`src/rtl/alu_pkg.sv`:
```
// Shared ALU definitions: sequencer state encoding and opcode constants.
package alu_pkg;

    typedef enum logic [2:0] {
        ESPERA_A  = 3'd0,
        ESPERA_B  = 3'd1,
        ESPERA_OP = 3'd2,
        EJECUTA   = 3'd3,
        CAPTURA   = 3'd4,
        MUESTRA   = 3'd5
    } estado_t;

    localparam logic [1:0] OP_AND  = 2'd0;
    localparam logic [1:0] OP_OR   = 2'd1;
    localparam logic [1:0] OP_XOR  = 2'd2;
    localparam logic [1:0] OP_SUMA = 2'd3;

    localparam int N_OPS_DEF = 4;

endpackage

```
`src/rtl/detector_flanco.sv`:
```
// Rising-edge pulse generator. History resets to 1 so a level held through reset
// never produces a pulse.
module detector_flanco (
    input  logic clk,
    input  logic rst_n,
    input  logic senal,
    output logic pulso
);

    logic historia;

    always_ff @(posedge clk or negedge rst_n) begin
        if (!rst_n) begin
            historia <= 1'b1;
        end else begin
            historia <= senal;
        end
    end

    assign pulso = senal & ~historia;

endmodule

```
`src/rtl/cargador_operandos.sv`:
```
// Operand-entry sequencer: collects A, B and opcode over three presses, strobes the
// ALU for one cycle, then latches and holds its result until the next press.
module cargador_operandos
    import alu_pkg::*;
#(
    parameter int M     = 4,
    parameter int OPW   = 2,
    parameter int N_OPS = N_OPS_DEF
) (
    input  logic           clk,
    input  logic           rst_n,
    input  logic [M-1:0]   entrada,
    input  logic           cargar,
    input  logic           cancelar,
    output logic [M-1:0]   expresionA,
    output logic [M-1:0]   expresionB,
    output logic [OPW-1:0] operacion,
    output logic           valido,
    input  logic [M-1:0]   resultado_in,
    input  logic           cero_in,
    output logic [M-1:0]   resultado_reg,
    output logic           cero_reg,
    output logic           listo,
    output logic           error_op,
    output logic [2:0]     estado
);

    if (OPW > M) begin : g_opw_check
        $error("cargador_operandos: OPW must not exceed M");
    end

    estado_t state_q, state_d;
    logic    press;
    logic    op_legal;
    logic    carga_a, carga_b, carga_op, rechazo_op, captura, salir, abortar;

    detector_flanco u_flanco_cargar (
        .clk   (clk),
        .rst_n (rst_n),
        .senal (cargar),
        .pulso (press)
    );

    assign op_legal = 32'(entrada[OPW-1:0]) < 32'(N_OPS);

    // cancelar wins over any press; presses in EJECUTA/CAPTURA are simply dropped.
    always_comb begin
        state_d    = state_q;
        carga_a    = 1'b0;
        carga_b    = 1'b0;
        carga_op   = 1'b0;
        rechazo_op = 1'b0;
        captura    = 1'b0;
        salir      = 1'b0;
        abortar    = 1'b0;
        valido     = 1'b0;
        if (cancelar) begin
            abortar = 1'b1;
            state_d = ESPERA_A;
        end else begin
            case (state_q)
                ESPERA_A: if (press) begin
                    carga_a = 1'b1;
                    state_d = ESPERA_B;
                end
                ESPERA_B: if (press) begin
                    carga_b = 1'b1;
                    state_d = ESPERA_OP;
                end
                ESPERA_OP: if (press) begin
                    if (op_legal) begin
                        carga_op = 1'b1;
                        state_d  = EJECUTA;
                    end else begin
                        rechazo_op = 1'b1;
                    end
                end
                EJECUTA: begin
                    valido  = 1'b1;
                    state_d = CAPTURA;
                end
                CAPTURA: begin
                    captura = 1'b1;
                    state_d = MUESTRA;
                end
                MUESTRA: if (press) begin
                    salir   = 1'b1;
                    state_d = ESPERA_A;
                end
                default: state_d = ESPERA_A;
            endcase
        end
    end

    always_ff @(posedge clk or negedge rst_n) begin
        if (!rst_n) begin
            state_q <= ESPERA_A;
        end else begin
            state_q <= state_d;
        end
    end

    always_ff @(posedge clk or negedge rst_n) begin
        if (!rst_n) begin
            expresionA    <= '0;
            expresionB    <= '0;
            operacion     <= '0;
            resultado_reg <= '0;
            cero_reg      <= 1'b0;
            listo         <= 1'b0;
            error_op      <= 1'b0;
        end else begin
            if (carga_a)  expresionA <= entrada;
            if (carga_b)  expresionB <= entrada;
            if (carga_op) operacion  <= entrada[OPW-1:0];
            if (captura) begin
                resultado_reg <= resultado_in;
                cero_reg      <= cero_in;
            end
            if (abortar || carga_a || salir) begin
                listo <= 1'b0;
            end else if (captura) begin
                listo <= 1'b1;
            end
            if (abortar || carga_op) begin
                error_op <= 1'b0;
            end else if (rechazo_op) begin
                error_op <= 1'b1;
            end
        end
    end

    assign estado = state_q;

endmodule
```
`config.mk`:
```
export PLATFORM = ihp-sg13g2
export DESIGN_NAME = cargador_operandos
export DESIGN_NICKNAME = d
export VERILOG_FILES = /design/src/rtl/alu_pkg.sv /design/src/rtl/detector_flanco.sv /design/src/rtl/cargador_operandos.sv
export SDC_FILE = /design/constraint.sdc
export NUM_CORES = 1
export LEC_CHECK = 0
export BUFFER_PORTS_ARGS = -buffer_cell sg13g2_buf_2
export CAP_MARGIN = 10
export CORE_AREA = 18 18 81 84
export CTS_CLUSTER_SIZE = 4
export DETAILED_ROUTE_END_ITERATION = 16
export DIE_AREA = 0 0 99 102
export PLACE_DENSITY = 0.76
export SETUP_SLACK_MARGIN = 0.05
export SLEW_MARGIN = 0
export SYNTH_ARGS = -nofsm -noshare
export SYNTH_HDL_FRONTEND = slang
export SYNTH_SLANG_ARGS = --single-unit
```
`constraint.sdc`:
```
create_clock -name clk -period 1.9 [get_ports clk]
set_clock_uncertainty 0.05 [all_clocks]
set_input_delay 0.19 -clock clk [delete_from_list [all_inputs] [get_ports clk]]
set_output_delay 0.19 -clock clk [all_outputs]
set_load 0.02 [all_outputs]
```
After elaboration in Yosys (flattened, before gate mapping) --
Cells that the tools add are included.
Storage, ports and cells: latch bits 0, logic and storage cells 49, bits of input ports 13, RAM bits 0, ROM bits 0, output and inout port bits 21, flip-flop bits (word level) 21, memories 0
Operators by class: reduce and logical (&&, ||, !) cells 6, bitwise gates (word level) 2, multiplexer cells 23, multipliers 0, div/mod/pow operators 0, order comparisons 0, shift operators 0, add/sub/neg operators 0, eq/ne operators 9
Operators by type and width (number):
- 3-bit case mux with 6 select lines | 1
- 1-bit two-way mux | 17
- 3-bit two-way mux | 5
- 3-bit inequality test (second input constant) | 4
- 3-bit by 2-bit == test with 1-bit output (second input constant) | 2
- 3-bit == test (second input constant) | 2
- 4-bit AND reduction | 1
- 3-bit by 1-bit == test with 1-bit output (second input constant) | 1
- 3-bit logical NOT | 1
- 1-bit logical OR | 3
- 2-bit nonzero test | 1
- 1-bit AND | 1
- 1-bit NOT | 1

Logic depth before layout (Yosys ltp) --
Gate-level depths: netlist of the first run.
word-level depth 8, depth in mapped cells 4, depth with buffers taken out 3

Cells and area by module --
Synthesis of the first run repeated with hierarchy kept, for this count alone.
Second synthesis, totals: cell total of the unflattened synthesis 66, area total of the unflattened synthesis 1569.4 µm²
By module, submodules not included:
- cargador_operandos | times used 1, cells an instance 63, area each 1505.9 µm², sequential area each 930.8 µm²
- detector_flanco | times used 1, cells an instance 3, area each 63.5 µm², sequential area each 49.0 µm²

Least setup slack after synthesis of the first run --
No wires, ideal clock.
kind register to register, start point register state_q[0] (netlist: estado[0]), end point register expresionB[0], required time 1.728 ns, stages on the path, launching flop included 4, data arrival time 0.831 ns, setup time 0.122 ns, period minus slack after synthesis 1.003 ns, setup slack 0.897 ns, path buffers 0, path through dfrbpq_1 > inv_1 > nor4_2 > mux2_1
On the way: longest elaborated chain between the ends 3
RTL lines:
- start: declaration | line cargador_operandos.sv:32 | estado_t state_q, state_d;
- start signal: assignment | line cargador_operandos.sv:99 | state_q <= state_d;
- 3-bit by 1-bit == test with 1-bit output | line cargador_operandos.sv:61 | case (state_q)
- 1-bit two-way mux | line cargador_operandos.sv:61
- 1-bit two-way mux | line cargador_operandos.sv:57 | if (cancelar) begin
- end signal: assignment | line cargador_operandos.sv:114 | if (carga_b) expresionB <= entrada;
- end: declaration | line cargador_operandos.sv:16 | output logic [M-1:0] expresionB,
No other way between the ends. A chain may end at the register's enable or synchronous reset.

Final worst setup path of the first run --
start point register state_q[2] (netlist: estado[2]), end point register cero_reg
On the way: longest elaborated chain between the ends 3
RTL lines:
- 3-bit == test | line cargador_operandos.sv:61
- 1-bit two-way mux | line cargador_operandos.sv:61
- 1-bit two-way mux | line cargador_operandos.sv:57
- end signal: assignment | line cargador_operandos.sv:118 | cero_reg <= cero_in;
- end: declaration | line cargador_operandos.sv:22 | output logic cero_reg,
No other way between the ends.

==> results.toml, run 1 <==
[sta]
timing.fmax_ghz = 0.895
maxSlewHeadroom = 0.864
setup_slack_ps = 783
drv_slew = 0
report.final.hold_viol_count = 0
drv_fanout = 0
period_needed_ps = 1120
finalSetupTns_ps = 0
rsz0062_at_grt = "no"
setup_violations = 0
period_share = 0.588
worst_pin_slew_ps = 342

[logic_synthesis]
synth_ff_type = "dfrbpq_1"
synth_nets = 81
synth_warnings = 1
netlist_area_sq_um = 1550
synth_top_area_cell = "dfrbpq_1"
synth_top_area_frac = 0.632
ys_seq_elements = 20
ys_top_cells_by_count = "dfrbpq_1, mux2_1, nand2_1"
yosysMostFrequentCell = "dfrbpq_1"
synth_area_leaders = "dfrbpq_1, mux2_1, nand2_1"
yosysSeqAreaShare = 0.632
synthCells = 68
ys_types = 20
syn_area_per_cell_sq_um = 22.8

[clock_network]
clkTransAtPathRegs_ps = 60
cts_tree = "done"
cts_buffers = 5
cts_hold_buf = 0
cts_setup_buffers = 0
ctsHtreeMaxLevel = 2
cts_resized = 0
cts_buffer_depth = 2
clock_sinks = 20
clock_latency_ps = 190
root_buffer = "buf_2"

[routing]
ant_nets = 0
drtIter0Drc = 33
viasPerCell = 5.80
metal2_length_um = 1480
routed_wl_um = 2820
metal4_length_um = 6
dr_total_vias = 609
wl_per_cell_um = 26.9
metal3RoutedLength_um = 1330
drc = 0
dr.pass1.iters = 4
maxUsedRoutingLayer = "Metal4"

[setup_path]
worstSetupStartpointType = "flop"
r2r-end = "cero_reg"
critPathKind = "reg -> reg"
crit_family = "simple AND/OR/NAND/NOR gates"
slowest_delay_ps = 330
cp_max_fo = 7
crit_buf_inv = 0
rrSetupSlack_ps = 780
cp_data_arrival_time_ps = 1140
worstSetupEndpointType = "flop"
worstPathCellList = "nor2b_1, nand3_1, mux2_1"
reg2reg_from = "estado[2]"
rr_worst_depth = 3
cpMaxStageDelayCell = "nand3_1"
required_ps = 1920

[die]
io_pins = 34
design.die.area_sq_um = 10100
die_w_um = 99
nWellTaps = 0
rows = 17
initial_utilization = 0.386
coreArea_sq_um = 4010
die_h_um = 102

[placed_design]
port-buffer-count = 32
dpl.hpwl_um = 2270
dp_slack_ps = 793
place_congestion = 0.489

[final_layout]
area_growth_syn_to_layout_pct = 21.5
num_antenna_cells = 0
num-nets-final = 120
drive_above_1_share = 0.371

[hold_path]
hold-path-cell-count = 2
min_to = "estado[0]"
hold_class = "in -> reg"
hold_start = "cancelar"

[outcome]
status = "finished, final reports clean"

[power_and_ir_drop]
leakagePower_nw = 140
peakVddDrop_v = 0.00238
power.density_nw_per_um2 = 523

[global_routing]
antenna_found_initial = 0
grt_usage = 0.0430
grt_overflow = 0
grt_pass1_wl_um = 4510
grt_max_degree = 9
first_global_vias = 674

[run]
drv_cap = 0
==> cell usage in the layout, fill, tap and decap left out <==
master    synthesis  routed
a21oi_1           2       2
inv_1             4       4
and4_1            1       1
nor2b_1           2       2
nand2_1           5       5
or2_1             3       3
nor3_1            1       1
nand3_1           1       1
nand2b_1          1       1
nor2_1            3       3
nor2b_2           1       1
dfrbpq_1         20      20
o21ai_1           2       2
tielo             1       1
a221oi_1          1       1
buf_2             1      37
nor4_2            1       1
buf_1             1       2
nand4_1           2       2
mux2_1           15      15
==> per-stage QoR <==
stage	area [sq um]	utilization	hold WS [ps]	std cells	power (mW)
floorplan	1550	-	193	68	0.777
global placement	1840	0.458	242	100	0.857
detailed placement	1840	0.458	248	100	0.860
CTS	1880	0.470	82.8	105	0.994
global route	1880	0.470	59.6	105	1.03
finish	1880	0.470	90.3	105	0.984
==> area by class of cell <==
class                           count  area [sq um]
Sequential cell                    20           980
Multi-Input combinational cell     41           524
Tie cell                            1          7.26
Clock buffer                        5          45.4
Timing Repair Buffer               34           305
Fill cell                         244          2130
Inverter                            4          21.8
==> how the worst max path moves through the flow <==
stage / start / depth (start not counted) / endpoint / slack (ps)
finish: estado[2] / 3 / cero_reg / 780
detailed placement: cargar / 4 / expresionA[1] / 790
floorplan: estado[0] / 3 / expresionB[0] / 900
CTS: estado[2] / 3 / cero_reg / 770
global placement: cancelar / 4 / expresionA[3] / 820
global route: estado[2] / 3 / cero_reg / 670
==> logic make-up after synthesis <==
kind of cell,Yosys count,share of synthesized area
simple gates,21,0.130
flops,20,0.632
mux,15,0.176
buf+inv,6,0.0246
compound gates,5,0.0328
other cells,1,0.00468
==> routing by layer <==
layer | vias to the layer above | global-route usage
Metal1 | 324 | -
Metal2 | 283 | 0.107
Metal3 | 2 | 0.0687
Metal4 | 0 | 0
Metal5 | - | 0
==> power breakdown <==
part           internal [mW]  switching, mW
Sequential             0.659         0.0238
Clock                 0.0524         0.0855
Combinational         0.0789         0.0843
Total                  0.790          0.194
(Power assumes the default switching activity.)
==> run 2: changes to the inputs <==
- PLACE_DENSITY: 0.76 -> 0.78
- clock period: 1.9 -> 0.95 ns (I/O delays scaled with it)
==> results.toml, run 2 (same netlist as run 1, synthesis figures left out) <==
[setup_path]
critPathKind = "reg -> reg"
worstPathCellList = "or2_1, nor4_2, buf_2, mux2_1"
cp_data_arrival_time_ps = 970
worstSetupStartpointType = "flop"
worstSetupEndpointType = "flop"
cp_max_fo = 5
cpMaxStageDelayCell = "dfrbpq_2"
required_ps = 980
slowest_delay_ps = 200
rrSetupSlack_ps = 20

[sta]
period_share = 0.984
timing.fmax_ghz = 1.07
worst_pin_slew_ps = 131
drv_fanout = 0
holdWs_ps = 42.9
drv_slew = 0
rsz0062_at_grt = "yes"
maxSlewHeadroom = 0.948
setup_slack_ps = 15.3
finalSetupTns_ps = 0
period_needed_ps = 935
report.final.hold_viol_count = 0
setup_violations = 0

[placed_design]
port-buffer-count = 32
place_congestion = 0.491
dpl.hpwl_um = 2320
dp_slack_ps = -59.6

[hold_path]
hold_class = "in -> reg"

[global_routing]
grt_pass1_wl_um = 4690
grt_overflow = 0
grt_max_degree = 9
first_global_vias = 736
antenna_found_initial = 0
grt_usage = 0.0453

[power_and_ir_drop]
switching_share = 0.199
clkPwrFrac = 0.158
leakagePower_nw = 134
peakVddDrop_v = 0.00563
power.switching_uw = 405
power.density_nw_per_um2 = 992
share_comb_of_total_power = 0.169
internal_power_mw = 1.63
power_frac_seq = 0.673

[routing]
drtIter0Drc = 41
ant_nets = 0
maxUsedRoutingLayer = "Metal4"
viasPerCell = 5.38
drc = 0
metal2_length_um = 1720
routed_wl_um = 3000
metal3RoutedLength_um = 1240
dr_total_vias = 651
metal4_length_um = 41
wl_per_cell_um = 24.8
dr.pass1.iters = 4

[final_layout]
final_cell_mix = "buf_2, dfrbpq_1, mux2_1"
mostFrequentLayoutCell = "buf_2"
drive_above_1_share = 0.421
num-nets-final = 133
num_antenna_cells = 0
area_growth_syn_to_layout_pct = 32.3

[outcome]
status = "finished, final reports clean"

[die]
rows = 17
io_pins = 34
initial_utilization = 0.386
coreArea_sq_um = 4010
die_h_um = 102
nWellTaps = 0
design.die.area_sq_um = 10100
die_w_um = 99

[clock_network]
ctsHtreeMaxLevel = 2
clock_latency_ps = 190
root_buffer = "buf_2"
cts_buffers = 5
clkTransAtPathRegs_ps = 60
clock_sinks = 20
cts_buffer_depth = 2
cts_tree = "done"

[run]
drv_cap = 0
## run 2: changes by cell type in the layout (fill, tap and decap cells not counted)
cell / previous run / this run
buf_1: 2 / 10
buf_2: 37 / 42
buf_4: 0 / 1
dfrbpq_1: 20 / 17
dfrbpq_2: 0 / 3
dlygate4sd3_1: 0 / 2
nand2_1: 5 / 4
nand2_2: 0 / 1
nor2_1: 3 / 1
nor2_2: 0 / 2
## run 2: worst paths after layout
| kind | start | endpoint | cells after the start |
|---|---|---|---|
| setup reg to reg | estado[2] | expresionB[1] | 4 |
| setup / recovery | estado[2] | expresionB[1] | 4 |
| hold reg to reg | listo | listo | 2 |
| max in group asynchronous | rst_n | resultado_reg[2] | 2 |
| min in group asynchronous | rst_n | expresionA[3] | 1 |
| hold / removal | resultado_in[2] | resultado_reg[2] | 2 |
## run 2: final cells by class
type                            instances  area, sq um
Fill cell                             238         1960
Sequential cell                        20          985
Clock buffer                            8         67.1
Multi-Input combinational cell         41          535
Timing Repair Buffer                   47          434
Tie cell                                1         7.26
Inverter                                4         21.8
## run 2: worst max-delay path: cells and delay by family (launching register included)
family        cells  cell delay [ps]
flops             1              200
mux               1              170
buf+inv           1              140
simple gates      2              270
## run 2: through the flow
step / cell area, sq um / total power [mW] / cells / utilization
final: 2050 / 2.03 / 121 / 0.511
after floorplan: 1550 / 1.56 / 68 / -
after CTS: 2000 / 2.05 / 117 / 0.499
after global placement: 1870 / 1.72 / 103 / 0.467
after global routing: 2050 / 2.12 / 121 / 0.511
after detailed placement: 1870 / 1.73 / 103 / 0.467
## run 2: routing by layer
layer	vias up	global-route usage
Metal1	353	-
Metal2	290	0.120
Metal3	8	0.0661
Metal4	0	0
Metal5	-	0
## run 2: power by group through the flow
stage | clock, mW | combinational (mW) | sequential [mW]
detailed placement | 0 | 0.336 | 1.39
finish | 0.321 | 0.344 | 1.37
floorplan | 0 | 0.0933 | 1.46
CTS | 0.335 | 0.345 | 1.37
global route | 0.370 | 0.372 | 1.38
global placement | 0 | 0.331 | 1.39
## run 2: timing repair
action                                  CTS  global route
endpoints found under the setup margin   11            15
pin swaps                                 3             5
hold buffers                              2             0
setup buffers                             4             4
hold endpoints to repair                  3             0
gates resized for setup                   0             5
==> run 3: changes to the inputs <==
==> constraint.sdc (replaced) <==
create_clock -name clk -period 0.95 [get_ports clk]
set_clock_uncertainty 0.05 [all_clocks]
set_input_delay 0.0475 -clock clk [delete_from_list [all_inputs] [get_ports clk]]
set_output_delay 0.0475 -clock clk [all_outputs]
set_load 0.02 [all_outputs]
==> results.toml, run 3 (same netlist as run 1, synthesis figures left out) <==
[outcome]
status = "finished, final reports clean"

[clock_network]
ctsHtreeMaxLevel = 2
clock_sinks = 20
clkTransAtPathRegs_ps = 60
cts_buffers = 5
clock_latency_ps = 190
cts_buffer_depth = 2
root_buffer = "buf_2"
cts_tree = "done"

[die]
coreArea_sq_um = 4010
die_w_um = 99
initial_utilization = 0.386
rows = 17
die_h_um = 102
design.die.area_sq_um = 10100
nWellTaps = 0
io_pins = 34

[sta]
period_needed_ps = 936
worst_pin_slew_ps = 136
holdWs_ps = 9.20
drv_fanout = 0
finalSetupTns_ps = 0
report.final.hold_viol_count = 0
drv_slew = 0
timing.fmax_ghz = 1.07
maxSlewHeadroom = 0.946
rsz0062_at_grt = "yes"
period_share = 0.986
setup_violations = 0

[final_layout]
mostFrequentLayoutCell = "buf_2"
postLayoutCoreUtil = 0.551
num-nets-final = 143
area_growth_syn_to_layout_pct = 42.6
drive_above_1_share = 0.397
fillers = 221
num_antenna_cells = 0
final_cell_mix = "buf_2, dfrbpq_1, mux2_1"

[setup_path]
cp_max_fo = 5
rr_worst_depth = 4
cp_data_arrival_time_ps = 970
worstSetupStartpointType = "flop"
worstSetupEndpointType = "flop"
required_ps = 980
critPathKind = "reg -> reg"
rrSetupSlack_ps = 10

[power_and_ir_drop]
power.density_nw_per_um2 = 933
peakVddDrop_v = 0.0125
leakagePower_nw = 128

[run]
drv_cap = 0

[hold_path]
hold_class = "in -> reg"
hold-path-cell-count = 3

[placed_design]
port-buffer-count = 32
place_congestion = 0.479
dpl.hpwl_um = 2300

[routing]
dr_total_vias = 708
wl_per_cell_um = 25.2
drtIter0Drc = 54
routed_wl_um = 3300
viasPerCell = 5.40
drc = 0
ant_nets = 0
dr.pass1.iters = 4

[global_routing]
grt_pass1_wl_um = 4900
grt_overflow = 0
first_global_vias = 736
antenna_found_initial = 0
grt_usage = 0.0472
grt_max_degree = 9
-- run 3: worst max-delay path, cell delays in order, from the launching register on --
cell	delay, ps
dfrbpq_2	210
or2_1	120
nor4_2	150
buf_2	140
mux2_1	160
-- run 3: power by group --
group / total [mW] / switching [mW] / internal [mW]
combinational: 0.367 / 0.177 / 0.190
clock: 0.324 / 0.184 / 0.140
sequential: 1.37 / 0.0501 / 1.32
total: 2.06 / 0.411 / 1.65
-- run 3: worst paths after layout --
path	start	endpoint
max in group asynchronous	rst_n	resultado_reg[2]
worst min-delay path	cargar	estado[1]
min in group asynchronous	rst_n	expresionA[2]
worst max-delay path	estado[2]	expresionB[1]
worst min register to register	listo	listo
worst max register to register	estado[2]	expresionB[1]
-- run 3: final cells by class --
class | instances | area [sq um] | area share
Tie cell | 1 | 7.26 | 0.00328
Clock buffer | 8 | 67.1 | 0.0304
Sequential cell | 20 | 987 | 0.447
Multi-Input combinational cell | 41 | 528 | 0.239
Inverter | 4 | 29.0 | 0.0131
Timing Repair Buffer | 57 | 591 | 0.268
-- run 3: repair_timing --
item,4_1_cts,5_1_grt
hold buffers,10,2
hold endpoints to repair,11,7
pin swaps,2,5
setup buffers,4,5
endpoints found under the setup margin,12,14
gates resized for setup,0,7
-- run 3: through the flow --
stage	instance area [sq um]	std cells	setup slack (ps)	total power, mW
detailed placement	1860	102	-46.0	1.72
CTS	2120	124	14.6	2.07
finish	2210	131	13.6	2.06
floorplan	1550	68	12.5	1.56
global placement	1860	102	0.156	1.72
global route	2210	131	-45.0	2.15
-- run 3: layer usage --
layer,vias up,routed length [um],global-route usage,share of wire
Metal1,372,-,-,-
Metal2,324,1890,0.126,0.57
Metal3,12,1350,0.0684,0.41
Metal4,0,60,0,0.018
Metal5,-,0,0,0
